### config.mk
export PLATFORM = ihp-sg13g2
export DESIGN_NAME = driver_punte_h
export DESIGN_NICKNAME = d
export VERILOG_FILES = /design/src/rtl/driver_punte_h.sv
export SDC_FILE = /design/constraint.sdc
export NUM_CORES = 1
export LEC_CHECK = 0
export BUFFER_PORTS_ARGS = -buffer_cell sg13g2_buf_2
export CORE_ASPECT_RATIO = 0.8
export CORE_MARGIN = 17
export CORE_UTILIZATION = 50
export CTS_BUF_LIST = sg13g2_buf_4 sg13g2_buf_8
export DETAILED_ROUTE_END_ITERATION = 10
export MAX_ROUTING_LAYER = Metal4
export PLACE_DENSITY_LB_ADDON = 0.05
export SLEW_MARGIN = 20
export SYNTH_ARGS = -nofsm -noshare
export SYNTH_HDL_FRONTEND = slang
export SYNTH_SLANG_ARGS = --single-unit
export TNS_END_PERCENT = 50
### constraint.sdc
create_clock -name clk -period 2.43 [get_ports clk]
set_clock_uncertainty 0.15 [all_clocks]
set_input_delay 0.3645 -clock clk [delete_from_list [all_inputs] [get_ports clk]]
set_output_delay 0.3645 -clock clk [all_outputs]
set_load 0.005 [all_outputs]
### src/rtl/driver_punte_h.sv
// Dual H-bridge driver: shared PWM period counter, per-side drive FSM with dead-time on reversal.
// All outputs registered; inputs only take effect at the period boundary (counter == 0).
module driver_punte_h_canal #(
  parameter int TIMP_MORT = 2
) (
  input  logic        clk,
  input  logic        rst_n,
  input  logic        granita_i,
  input  logic [11:0] cnt_i,
  input  logic [1:0]  dir_i,
  input  logic [11:0] duty_i,
  output logic        in1_o,
  output logic        in2_o,
  output logic        ena_o,
  output logic        pauza_o
);
  typedef enum logic [1:0] {OPRIT, MERS, PAUZA} stare_t;

  localparam logic [3:0] TM = 4'(TIMP_MORT);

  stare_t      stare_q, stare_d;
  logic [1:0]  dir_q, dir_d;
  logic [11:0] duty_q, duty_d;
  logic [3:0]  dt_q, dt_d;
  logic        in1_q, in1_d, in2_q, in2_d, ena_q, ena_d, pauza_q, pauza_d;
  logic        cerere_mers;

  assign cerere_mers = (dir_i == 2'b01) || (dir_i == 2'b10);

  always_comb begin
    stare_d = stare_q;
    dir_d   = dir_q;
    duty_d  = duty_q;
    dt_d    = dt_q;
    if (granita_i) begin
      duty_d = duty_i;
      case (stare_q)
        OPRIT: begin
          if (cerere_mers) begin
            stare_d = MERS;
            dir_d   = dir_i;
          end
        end
        MERS: begin
          if (!cerere_mers) begin
            stare_d = OPRIT;
            dir_d   = 2'b00;
          end else if (dir_i != dir_q) begin
            stare_d = PAUZA;
            dt_d    = TM;
          end
        end
        PAUZA: begin
          // A repeat of the old direction must not cut the dead-time short.
          if (!cerere_mers) begin
            stare_d = OPRIT;
            dir_d   = 2'b00;
            dt_d    = 4'd0;
          end else if (dt_q <= 4'd1) begin
            stare_d = MERS;
            dir_d   = dir_i;
            dt_d    = 4'd0;
          end else begin
            dt_d = dt_q - 4'd1;
          end
        end
        default: begin
          stare_d = OPRIT;
          dir_d   = 2'b00;
          dt_d    = 4'd0;
        end
      endcase
    end
    // Outputs are registered from next state so they align with the processed count.
    in1_d   = (stare_d == MERS) && (dir_d == 2'b01);
    in2_d   = (stare_d == MERS) && (dir_d == 2'b10);
    ena_d   = (stare_d == MERS) && (cnt_i < duty_d);
    pauza_d = (stare_d == PAUZA);
  end

  always_ff @(posedge clk or negedge rst_n) begin
    if (!rst_n) begin
      stare_q <= OPRIT;
      dir_q   <= 2'b00;
      duty_q  <= 12'd0;
      dt_q    <= 4'd0;
      in1_q   <= 1'b0;
      in2_q   <= 1'b0;
      ena_q   <= 1'b0;
      pauza_q <= 1'b0;
    end else begin
      stare_q <= stare_d;
      dir_q   <= dir_d;
      duty_q  <= duty_d;
      dt_q    <= dt_d;
      in1_q   <= in1_d;
      in2_q   <= in2_d;
      ena_q   <= ena_d;
      pauza_q <= pauza_d;
    end
  end

  assign in1_o   = in1_q;
  assign in2_o   = in2_q;
  assign ena_o   = ena_q;
  assign pauza_o = pauza_q;
endmodule

module driver_punte_h #(
  parameter int PERIOADA  = 1000,
  parameter int TIMP_MORT = 2
) (
  input  logic        clk,
  input  logic        rst_n,
  input  logic [1:0]  directie_driverA,
  input  logic [1:0]  directie_driverB,
  input  logic [11:0] factor_dc_driverA,
  input  logic [11:0] factor_dc_driverB,
  output logic        in1_A,
  output logic        in2_A,
  output logic        ena_A,
  output logic        in1_B,
  output logic        in2_B,
  output logic        ena_B,
  output logic        start_perioada,
  output logic        pauza_A,
  output logic        pauza_B
);
  localparam logic [11:0] CNT_MAX = 12'(PERIOADA - 1);

  logic [11:0] cnt_q, cnt_d;
  logic        start_q;
  logic        granita;

  assign granita = (cnt_q == 12'd0);
  assign cnt_d   = (cnt_q == CNT_MAX) ? 12'd0 : cnt_q + 12'd1;

  always_ff @(posedge clk or negedge rst_n) begin
    if (!rst_n) begin
      cnt_q   <= 12'd0;
      start_q <= 1'b0;
    end else begin
      cnt_q   <= cnt_d;
      start_q <= granita;
    end
  end

  assign start_perioada = start_q;

  driver_punte_h_canal #(.TIMP_MORT(TIMP_MORT)) u_canal_a (
    .clk       (clk),
    .rst_n     (rst_n),
    .granita_i (granita),
    .cnt_i     (cnt_q),
    .dir_i     (directie_driverA),
    .duty_i    (factor_dc_driverA),
    .in1_o     (in1_A),
    .in2_o     (in2_A),
    .ena_o     (ena_A),
    .pauza_o   (pauza_A)
  );

  driver_punte_h_canal #(.TIMP_MORT(TIMP_MORT)) u_canal_b (
    .clk       (clk),
    .rst_n     (rst_n),
    .granita_i (granita),
    .cnt_i     (cnt_q),
    .dir_i     (directie_driverB),
    .duty_i    (factor_dc_driverB),
    .in1_o     (in1_B),
    .in2_o     (in2_B),
    .ena_o     (ena_B),
    .pauza_o   (pauza_B)
  );
endmodule

=== Word-level counts from Yosys, hierarchy flattened ===
Index checks and enable logic that the tools add are counted.

* Input port bits: 30
* Logic and storage cells: 102
* Bits in registers: 61

* $lt $le $gt $ge: 4
* Multiplexer cells: 39
* Reduce and logical (&&, ||, !) cells: 13
* $add $sub $neg: 3
* Bitwise logic cells: 2
* Equal/unequal tests: 23

{| class="wikitable"
|+ Operator list
! cell !! number
|-
| $mux 2 || 22
|-
| $mux 12 || 3
|-
| $mux 4 || 8
|-
| $lt 12x12->1 || 2
|-
| $pmux 2 s3 || 4
|-
| $pmux 4 s3 || 2
|-
| $eq 2x1->1 const B || 8
|-
| $eq 2x2->1 const B || 8
|-
| $add 12x1->12 const B || 1
|-
| $eq 12x10->1 const B || 1
|-
| $logic_not 12->1 || 1
|-
| $le 4x1->1 const B || 2
|-
| $ne 2x1->1 const B || 4
|-
| $reduce_and 4->1 || 2
|-
| $sub 4x1->4 const B || 2
|-
| $logic_and 1x1->1 || 6
|-
| $logic_not 2->1 || 2
|-
| $ne 2x2->1 || 2
|-
| $logic_or 1x1->1 || 2
|-
| $not 1->1 || 2
|}

=== Logic depth before layout (Yosys ltp) ===
Gate-level depths: netlist of the first run.

* Word-level depth: 7
* Depth in mapped cells: 11
* Gate-level depth less buffers: 9

=== Cells and area by module ===
A second synthesis of the first run with hierarchy kept.

* Cells, all modules: 367
* Area, all modules: 6172.1 µm²

{| class="wikitable"
|+ Modules (own cells, without submodules)
! module !! area an instance (µm²) !! cells an instance !! instances !! sequential area each (µm²)
|-
| driver_punte_h_canal at u_canal_b || 2565.4 || 155 || 1 || 1175.7
|-
| driver_punte_h_canal at u_canal_a || 2494.5 || 155 || 1 || 1175.7
|-
| driver_punte_h || 1112.2 || 57 || 1 || 636.9
|}

=== Worst setup path before layout of the first run ===
OpenSTA, ideal clock, no wires.

* Path kind: flip-flop to flip-flop
* Start: register cnt_q[10]
* End: register u_canal_a.ena_q, in the netlist u_canal_a.ena_o
* Clock period less this slack: 1763 ps
* Cell stages (with the launch flop): 11
* Path slack: 667 ps
* Setup time: 138 ps
* Arrival time: 1474 ps
* Cell sequence: dfrbpq_1 > nor4_2 > nand3_1 > buf_4 > inv_2 > mux2_1 > a22oi_1 > a221oi_1 > a221oi_1 > o21ai_1 > a221oi_1

* Word-level cells in the longest chain between the ends: 4
* Elaborated cells between the ends (all ways): 6

{| class="wikitable"
|+ Ends and longest elaborated chain
! element !! line !! RTL
|-
| start: declaration || 131 || <nowiki>logic [11:0] cnt_q, cnt_d;</nowiki>
|-
| start signal: assignment || 143 || <nowiki>cnt_q <= cnt_d;</nowiki>
|-
| $logic_not 12->1 || 135 || <nowiki>assign granita = (cnt_q == 12'd0);</nowiki>
|-
| $mux 12 / $mux 2 (equally long branches) || 35 || <nowiki>if (granita_i) begin</nowiki>
|-
| $lt 12x12->1 / $eq 2x1->1 (equally long branches) || 77 || <nowiki>ena_d = (stare_d == MERS) && (cnt_i < duty_d);</nowiki>
|-
| $logic_and 1x1->1 * || 77 ||
|-
| named net u_canal_a.ena_d || 25 || <nowiki>logic in1_q, in1_d, in2_q, in2_d, ena_q, ena_d, pauza_q, pauza_d;</nowiki>
|-
| end signal: assignment || 98 || <nowiki>ena_q <= ena_d;</nowiki>
|-
| end: declaration || 25 ||
|}

The timed path passes the listed nets; every way through them passes the cells marked *.
A chain may end at the register's enable or synchronous reset.

=== Worst setup path in the final report of the first run ===
* Start: register cnt_q[10]
* End: register u_canal_a.ena_q, in the netlist u_canal_a.ena_o

* Word-level cells in the longest chain between the ends: 4
* Elaborated cells between the ends (all ways): 6

{| class="wikitable"
|+ Ends and longest elaborated chain
! element !! line !! RTL
|-
| $logic_not 12->1 || 135 ||
|-
| $mux 12 || 35 ||
|-
| named net u_canal_a.duty_d[3] || 23 || <nowiki>logic [11:0] duty_q, duty_d;</nowiki>
|-
| $lt 12x12->1 || 77 ||
|-
| $logic_and 1x1->1 || 77 ||
|-
| named net u_canal_a.ena_d || 25 ||
|}

The timed path passes the listed nets, and every way through them passes these cells.

==> reports/results.tsv, run 1 <==
stage	metric	value	unit
run_status	outcome	finished with violations	
timing	finalSetupViolCount	0	
layout	nFillCells	589	
global_routing	track_usage	0.101	
die	die_area	20300	um2
clock_network	worstSkewPairLatency	0.33	ns
hold_path	min-delay-start	factor_dc_driverB[1]	
timing	rsz0062_at_grt	no	
worst_setup_path	cp_max_fo	7	
global_routing	antenna_found_initial	0	
die	initial_core_util	0.516	
timing	slew_headroom	0.841	
layout	fin_util	0.585	
power	p_seq_frac	0.596	
timing	slew_viol_final	0	
layout	diodes	0	
route	firstDrtPassIters	4	
timing	tightest_slew	0.398	ns
power	ir_drop	2.53	mV
timing	finalWorstSetupSlack	0.312	ns
hold_path	hold_path_depth	3	
global_routing	grt-ovfl-total	0	
clock_network	cts_tree	built	
synth	syn_avg_cell_area	17.1	um2
layout	post-route-cell-area	6660	um2
global_routing	use_metal4	0	
clock_network	cts-htree-levels	4	
route	remaining_drc_errors	0	
worst_setup_path	crit_path_start	cnt_q[10]$_DFF_PN0_	
clock_network	cts-root-buf	buf_4	
timing	timing.hold.ws	0.0546	ns
hold_path	hold_class	input port to flip-flop	
die	die_x	155	um
route	vias	2622	
clock_network	post_cts_resized	0	
synth	ys_types	31	
power	intPower	2.00	mW
global_routing	grt_first_pass_wirelength	17.0	mm
power	sw_frac_of_total	0.176	
clock_network	cts-hold-fix-buffers	0	
placed_design	hpwlAfterDp	7.97	mm
placed_design	placed_area	6260	um2
timing	fanout_violations	1	
job	drv_cap	0	
worst_setup_path	timing.rr.start	cnt_q[10]$_DFF_PN0_	
die	rows	25	
power	p_comb_frac	0.082	
synth	synth_seq_area_share	0.509	
power	switchingPower	426	uW
clock_network	post-cts-setup-buffers	0	
power	power_density	364	nW/um2
global_routing	grt_use_metal2	0.173	
run_status	violations	fanout limit	
placed_design	dp_slack	0.328	ns
synth	synth_nets	373	
placed_design	place_congestion	0.590	
worst_setup_path	ff2ff_path_depth	10	
timing	clock.fmax	0.472	GHz
route	postRouteAntennaNets	0	
route	via_per_inst	6.36	
power	p_clk_frac	0.322	
clock_network	clkTransAtPathRegs	0.03	ns
placed_design	place.port_buffers	38	
worst_setup_path	critPathCaptureType	flip-flop	
synth	ys_ff_latch	61	
timing	min_period_over_period	0.872	
timing	hold_viol	0	
synth	synth_cells	343	
global_routing	metal3_usage	0.124	
timing	period_needed	2.12	ns
synth	syn-cell-area	5870	um2
route	wl_per_cell	25.0	um
die	tap_cells	0	
die	boundaryPins	39	
worst_setup_path	cp.required	2.47	ns
worst_setup_path	cp-start-kind	flip-flop	
worst_setup_path	arrival	2.16	ns
layout	synthToLayoutAreaGrowth	13.5	%
layout	final_cell_mix	dfrbpq_1 (61), buf_2 (39), o21ai_1 (34), nor2_1 (30), inv_1 (29)	
clock_network	cts.sinks	61	
route	routed_wl	10.3	mm
die	die_h	131	um
clock_network	clock_path_buffers	2	
power	leakage	337	nW
die	core_area	11400	um2
global_routing	first_global_vias	2772	
layout	layout-drive-gt1-share	0.146	
route	drt-initial-drc-count	194	
global_routing	grt_max_degree	17	
timing	setup_tns	0	ns
layout	final_common_cell	dfrbpq_1	
synth	yosysWarningCount	1	
global_routing	busiest_layer	Metal2	
worst_setup_path	setup.worst_path.class	flip-flop to flip-flop	
layout	nets	441	
clock_network	numCtsBuffers	17	
[sequential cells by signal (all words and copies together), names as in the netlist, 2 cells and up]
| name | count |
|---|---|
| cnt_q | 12 |
| u_canal_a.dir_q | 2 |
| u_canal_a.stare_q | 2 |
| u_canal_b.dt_q | 4 |
| u_canal_b.duty_q | 12 |
| u_canal_a.dt_q | 4 |
| u_canal_b.stare_q | 2 |
| u_canal_b.dir_q | 2 |
| u_canal_a.duty_q | 12 |
[power by group through the flow]
stage	clock network (mW)	logic, mW	registers (mW)
6_report	0.781	0.199	1.45
5_1_grt	0.837	0.226	1.45
4_1_cts	0.790	0.201	1.45
3_5_place_dp	0	0.200	1.46
3_3_place_gp	0	0.200	1.46
2_1_floorplan	0	0.116	1.45
[cell families after synthesis]
family / count (synthesis) / synth area share
flip-flops: 61 / 0.509
buffers and inverters: 34 / 0.0411
XOR/XNOR: 17 / 0.0420
AND/OR/NAND/NOR: 131 / 0.201
multiplexers: 25 / 0.0773
AO/OA/AOI/OAI: 75 / 0.129
[metal layers]
metal	share of wire	wire (um)
Metal5	0	0
Metal3	0.49	5010
Metal4	0.017	171
Metal2	0.50	5120
[synthesized netlist by cell type (all sizes together)]
cell     n  area [um2]
a22oi   10         108
or3      3        38.1
nor2    30         218
nand4    3        32.7
or2      4        36.3
xnor2   10         145
a21o     2        25.4
and3     2        25.4
xor2     7         102
nor4     4        76.2
and2     4        36.3
and4     3        43.5
a221oi  10         145
nand3b   3        38.1
dfrbpq  61        2990
nor2b    7        63.5
nand3   15         136
or4      1        14.5
mux2    25         454
o21ai   34         308
inv     27         149
nor3     9        81.6
nand2   27         196
nand2b  16         145
buf      7        92.5
a21oi   19         172
[worst paths after layout]
kind	end	slack (ns)
max	u_canal_a.ena_o$_DFF_PN0_	0.31
min	u_canal_b.duty_q[1]$_DFF_PN0_	0.05
max reg2reg	u_canal_a.ena_o$_DFF_PN0_	0.31
min reg2reg	u_canal_b.dt_q[3]$_DFFE_PN0P_	0.12
max in group asynchronous	u_canal_b.ena_o$_DFF_PN0_	1.44
min in group asynchronous	u_canal_b.dt_q[1]$_DFFE_PN0P_	0.12
[cell type report]
| cell class | count | area, um2 | share of cell area |
|---|---|---|---|
| inverters | 27 | 149 | 0.0223 |
| flip-flops and latches | 61 | 2990 | 0.448 |
| clock buffers | 17 | 392 | 0.0588 |
| repair buffers | 56 | 477 | 0.0716 |
| clock inverters | 3 | 16.3 | 0.00245 |
| multi-input cells | 248 | 2640 | 0.396 |
[stage by stage]
step	total power, mW	std cells
detailed placement	1.66	392
floorplan	1.56	343
global route	2.52	412
CTS	2.44	412
global placement	1.66	392
finish	2.43	412
[worst max-delay path, cell delays in order, from the launching register on]
cell and delay (ns):
dfrbpq_1 0.24, nor4_2 0.23, nand3_1 0.19, buf_1 0.22, buf_1 0.16, mux2_1 0.20
a21oi_1 0.08, nor2b_1 0.09, nor4_1 0.16, o21ai_1 0.11, a221oi_1 0.15
(Power assumes the default switching activity.)
==> run 2: changes to the inputs <==
--- a/config.mk
+++ b/config.mk
@@ -16,5 +16,6 @@
 export SLEW_MARGIN = 20
 export SYNTH_ARGS = -nofsm -noshare
 export SYNTH_HDL_FRONTEND = slang
+export SYNTH_HIERARCHICAL = 1
 export SYNTH_SLANG_ARGS = --single-unit
 export TNS_END_PERCENT = 50
==> reports/results.tsv, run 2 <==
stage	metric	value	unit	change
run_status	outcome	finished with violations		
run_status	violations	fanout limit		
power	switchingPower	376	uW	-12%
worst_setup_path	critPathCaptureType	flip-flop		
timing	fanout_violations	1		unchanged
worst_setup_path	cp_cell_sequence	nor4_2 > and3_1 > buf_1 > mux2_1 > a22oi_1 > nand2_1 > a22oi_1 > nor3_1 > nor3_2 > a21oi_1 > nor3_2 > a221oi_1		
synth	synth_top_area_cell	dfrbpq_1		
clock_network	numCtsBuffers	17		unchanged
placed_design	dp_cells	429		+9.4%
synth	ys.flop_type	dfrbpq_1		
clock_network	clkTransAtPathRegs	0.03	ns	about the same
power	intPower	1.94	mW	-3.1%
route	routed_wl	10.6	mm	+3.2%
synth	yosys-top-cells-count	dfrbpq_1 (61), inv_1 (37), o21ai_1 (32)		
route	drt-initial-drc-count	133		-31%
synth	synth_seq_area_share	0.484		-0.0248
power	p_seq_frac	0.598		+0.002
synth	synth_nets	397		+6.4%
die	initial_core_util	0.527		+0.0117
job	drv_cap	0		unchanged
synth	ys_ff_latch	61		unchanged
clock_network	cts-htree-levels	4		unchanged
placed_design	hpwlAfterDp	8.11	mm	+1.7%
global_routing	track_usage	0.0997		-0.00137
timing	slew_viol_final	0		unchanged
route	via_per_inst	6.38		+0.19%
layout	layout-drive-gt1-share	0.174		+0.0281
timing	setup_tns	0	ns	unchanged
global_routing	antenna_found_initial	0		unchanged
worst_setup_path	cp_max_fo	8		+1
layout	diodes	0		unchanged
placed_design	place_congestion	0.614		+4.1%
timing	clock.fmax	0.461	GHz	-2.3%
route	postRouteAntennaNets	0		unchanged
synth	syn-cell-area	6170	um2	+5.1%
layout	nets	478		+8.4%
die	tap_cells	0		unchanged
timing	hold_viol	0		unchanged
die	core_area	11700	um2	+2.8%
synth	syn_avg_cell_area	16.8	um2	-1.7%
synth	yosysWarningCount	5		+4
clock_network	post_cts_resized	0		unchanged
layout	final_cell_mix	dfrbpq_1 (61), inv_1 (40), buf_2 (38), o21ai_1 (32), buf_1 (30)		
die	die_h	133	um	+1.9%
clock_network	cts-root-buf	buf_4		
timing	rsz0062_at_grt	no		
timing	finalWorstSetupSlack	0.263	ns	-0.0488 ns
worst_setup_path	cpPeakStageDelay	0.25	ns	about the same
global_routing	grt-ovfl-total	0		unchanged
power	power_density	332	nW/um2	-8.9%
power	power	2.31	mW	-4.6%
route	wl_per_cell	23.7	um	-5.3%
placed_design	dp_slack	0.257	ns	-0.0710 ns
timing	min_period_over_period	0.892		+0.0201
clock_network	cts.sinks	61		unchanged
worst_setup_path	arrival	2.22	ns	+0.06 ns
clock_network	post-cts-setup-buffers	0		unchanged
route	remaining_drc_errors	0		unchanged
route	firstDrtPassIters	5		+1
synth	ys_types	37		+19%
synth	yosys.cell_count.top_type	dfrbpq_1		
clock_network	clock_path_buffers	2		unchanged
timing	period_needed	2.17	ns	+0.0488 ns
layout	synthToLayoutAreaGrowth	13.1	%	
layout	largestRegisters	cnt_q (12), u_canal_a/duty_q (12), u_canal_b/duty_q (12)		
worst_setup_path	setup.worst_path.class	flip-flop to flip-flop		
power	sw_frac_of_total	0.163		-0.0129
timing	finalSetupViolCount	0		unchanged
layout	layout.cells.non_filler	449		+9.0%
global_routing	grt_max_degree	17		unchanged
worst_setup_path	cp-start-kind	flip-flop		
timing	timing.hold.ws	0.0811	ns	+0.0265 ns
worst_setup_path	slowest_stage	dfrbpq_1		
timing	slew_headroom	0.882		+0.0405
die	rows	25		unchanged
die	boundaryPins	39		unchanged
layout	final_common_cell	dfrbpq_1		
global_routing	grt_first_pass_wirelength	17.3	mm	+2.1%
clock_network	cts-hold-fix-buffers	0		unchanged
hold_path	hold_class	input port to flip-flop		
power	leakage	329	nW	-2.4%
power	p_comb_frac	0.062		-0.020
timing	tightest_slew	0.296	ns	-0.101 ns
worst_setup_path	cp.required	2.48	ns	about the same
placed_design	place.port_buffers	38		unchanged
synth	synth_cells	367		+7.0%
clock_network	worstSkewPairLatency	0.34	ns	about the same
clock_network	cts_tree	built		
synth	netlist_top_cells_area	dfrbpq_1 (48%), o21ai_1 (4.7%), mux2_1 (3.5%)		
power	ir_drop	2.73	mV	+7.9%
global_routing	first_global_vias	2948		+6.3%
synth	synth_top_area_share	0.484		-0.0248
route	vias	2863		+9.2%
die	die_area	21100	um2	+3.9%
power	p_clk_frac	0.340		+0.018
die	die_x	158	um	+2.0%
## run 2: cell types whose count changed in the layout (fill, tap and decap cells not counted), sizes merged, moves of 4 or more
cell   change
a21o       +6
and2       +9
buf       +12
inv       +11
nand3      -4
nor2       -4
nor2b      +9
nor3       +6
## run 2: worst paths after layout
check	startpoint	to	slack, ns	depth (start not counted)
min	factor_dc_driverB[0]	u_canal_b/duty_q[0]$_DFF_PN0_	0.08	2
min reg2reg	u_canal_a/dt_q[3]$_DFFE_PN0P_	u_canal_a/dt_q[3]$_DFFE_PN0P_	0.13	1
max reg2reg	cnt_q[4]$_DFF_PN0_	u_canal_a/ena_o$_DFF_PN0_	0.26	12
max	cnt_q[4]$_DFF_PN0_	u_canal_a/ena_o$_DFF_PN0_	0.26	12
min in group asynchronous	rst_n	cnt_q[11]$_DFF_PN0_	0.09	1
max in group asynchronous	rst_n	u_canal_a/in1_o$_DFF_PN0_	1.45	4
## run 2: power by group through the flow
stage                     registers [mW]  clock network [mW]  logic (mW)
after floorplan                     1.39                   0      0.0843
after global placement              1.40                   0       0.140
after detailed placement            1.40                   0       0.141
after CTS                           1.38               0.799       0.144
after global routing                1.39               0.844       0.159
final                               1.38               0.788       0.143
## run 2: per-layer routing
layer / GRT usage / wire length (um) / vias to the layer above
Metal5: - / 0 / -
Metal4: 0.00256 / 271 / 0
Metal3: 0.127 / 5150 / 70
Metal2: 0.163 / 5210 / 1304
Metal1: - / - / 1489
## run 2: cells by family after synthesis
| group | synth area share |
|---|---|
| AND/OR/NAND/NOR | 0.224 |
| buffers and inverters | 0.0600 |
| flip-flops | 0.484 |
| XOR/XNOR | 0.0306 |
| multiplexers | 0.0676 |
| AO/OA/AOI/OAI | 0.134 |
## run 2: through the flow
step,area (um2),utilization
floorplan,6170,-
global placement,6570,0.562
detailed placement,6570,0.562
CTS,6980,0.597
global route,6980,0.597
finish,6980,0.597
## run 2: area by class of cell
type | count | area [um2]
clock buffer | 17 | 392
timing repair buffer | 68 | 562
sequential | 61 | 2990
fill | 647 | 4720
inverter | 38 | 209
clock inverter | 3 | 16.3
multi-input combinational | 262 | 2810
## run 2: critical path, delay by kind of cell, from the launching register on
kind,cells,cell delay (ns)
buffers and inverters,1,0.19
multiplexers,1,0.24
flip-flops,1,0.25
AND/OR/NAND/NOR,6,0.77
AO/OA/AOI/OAI,4,0.43
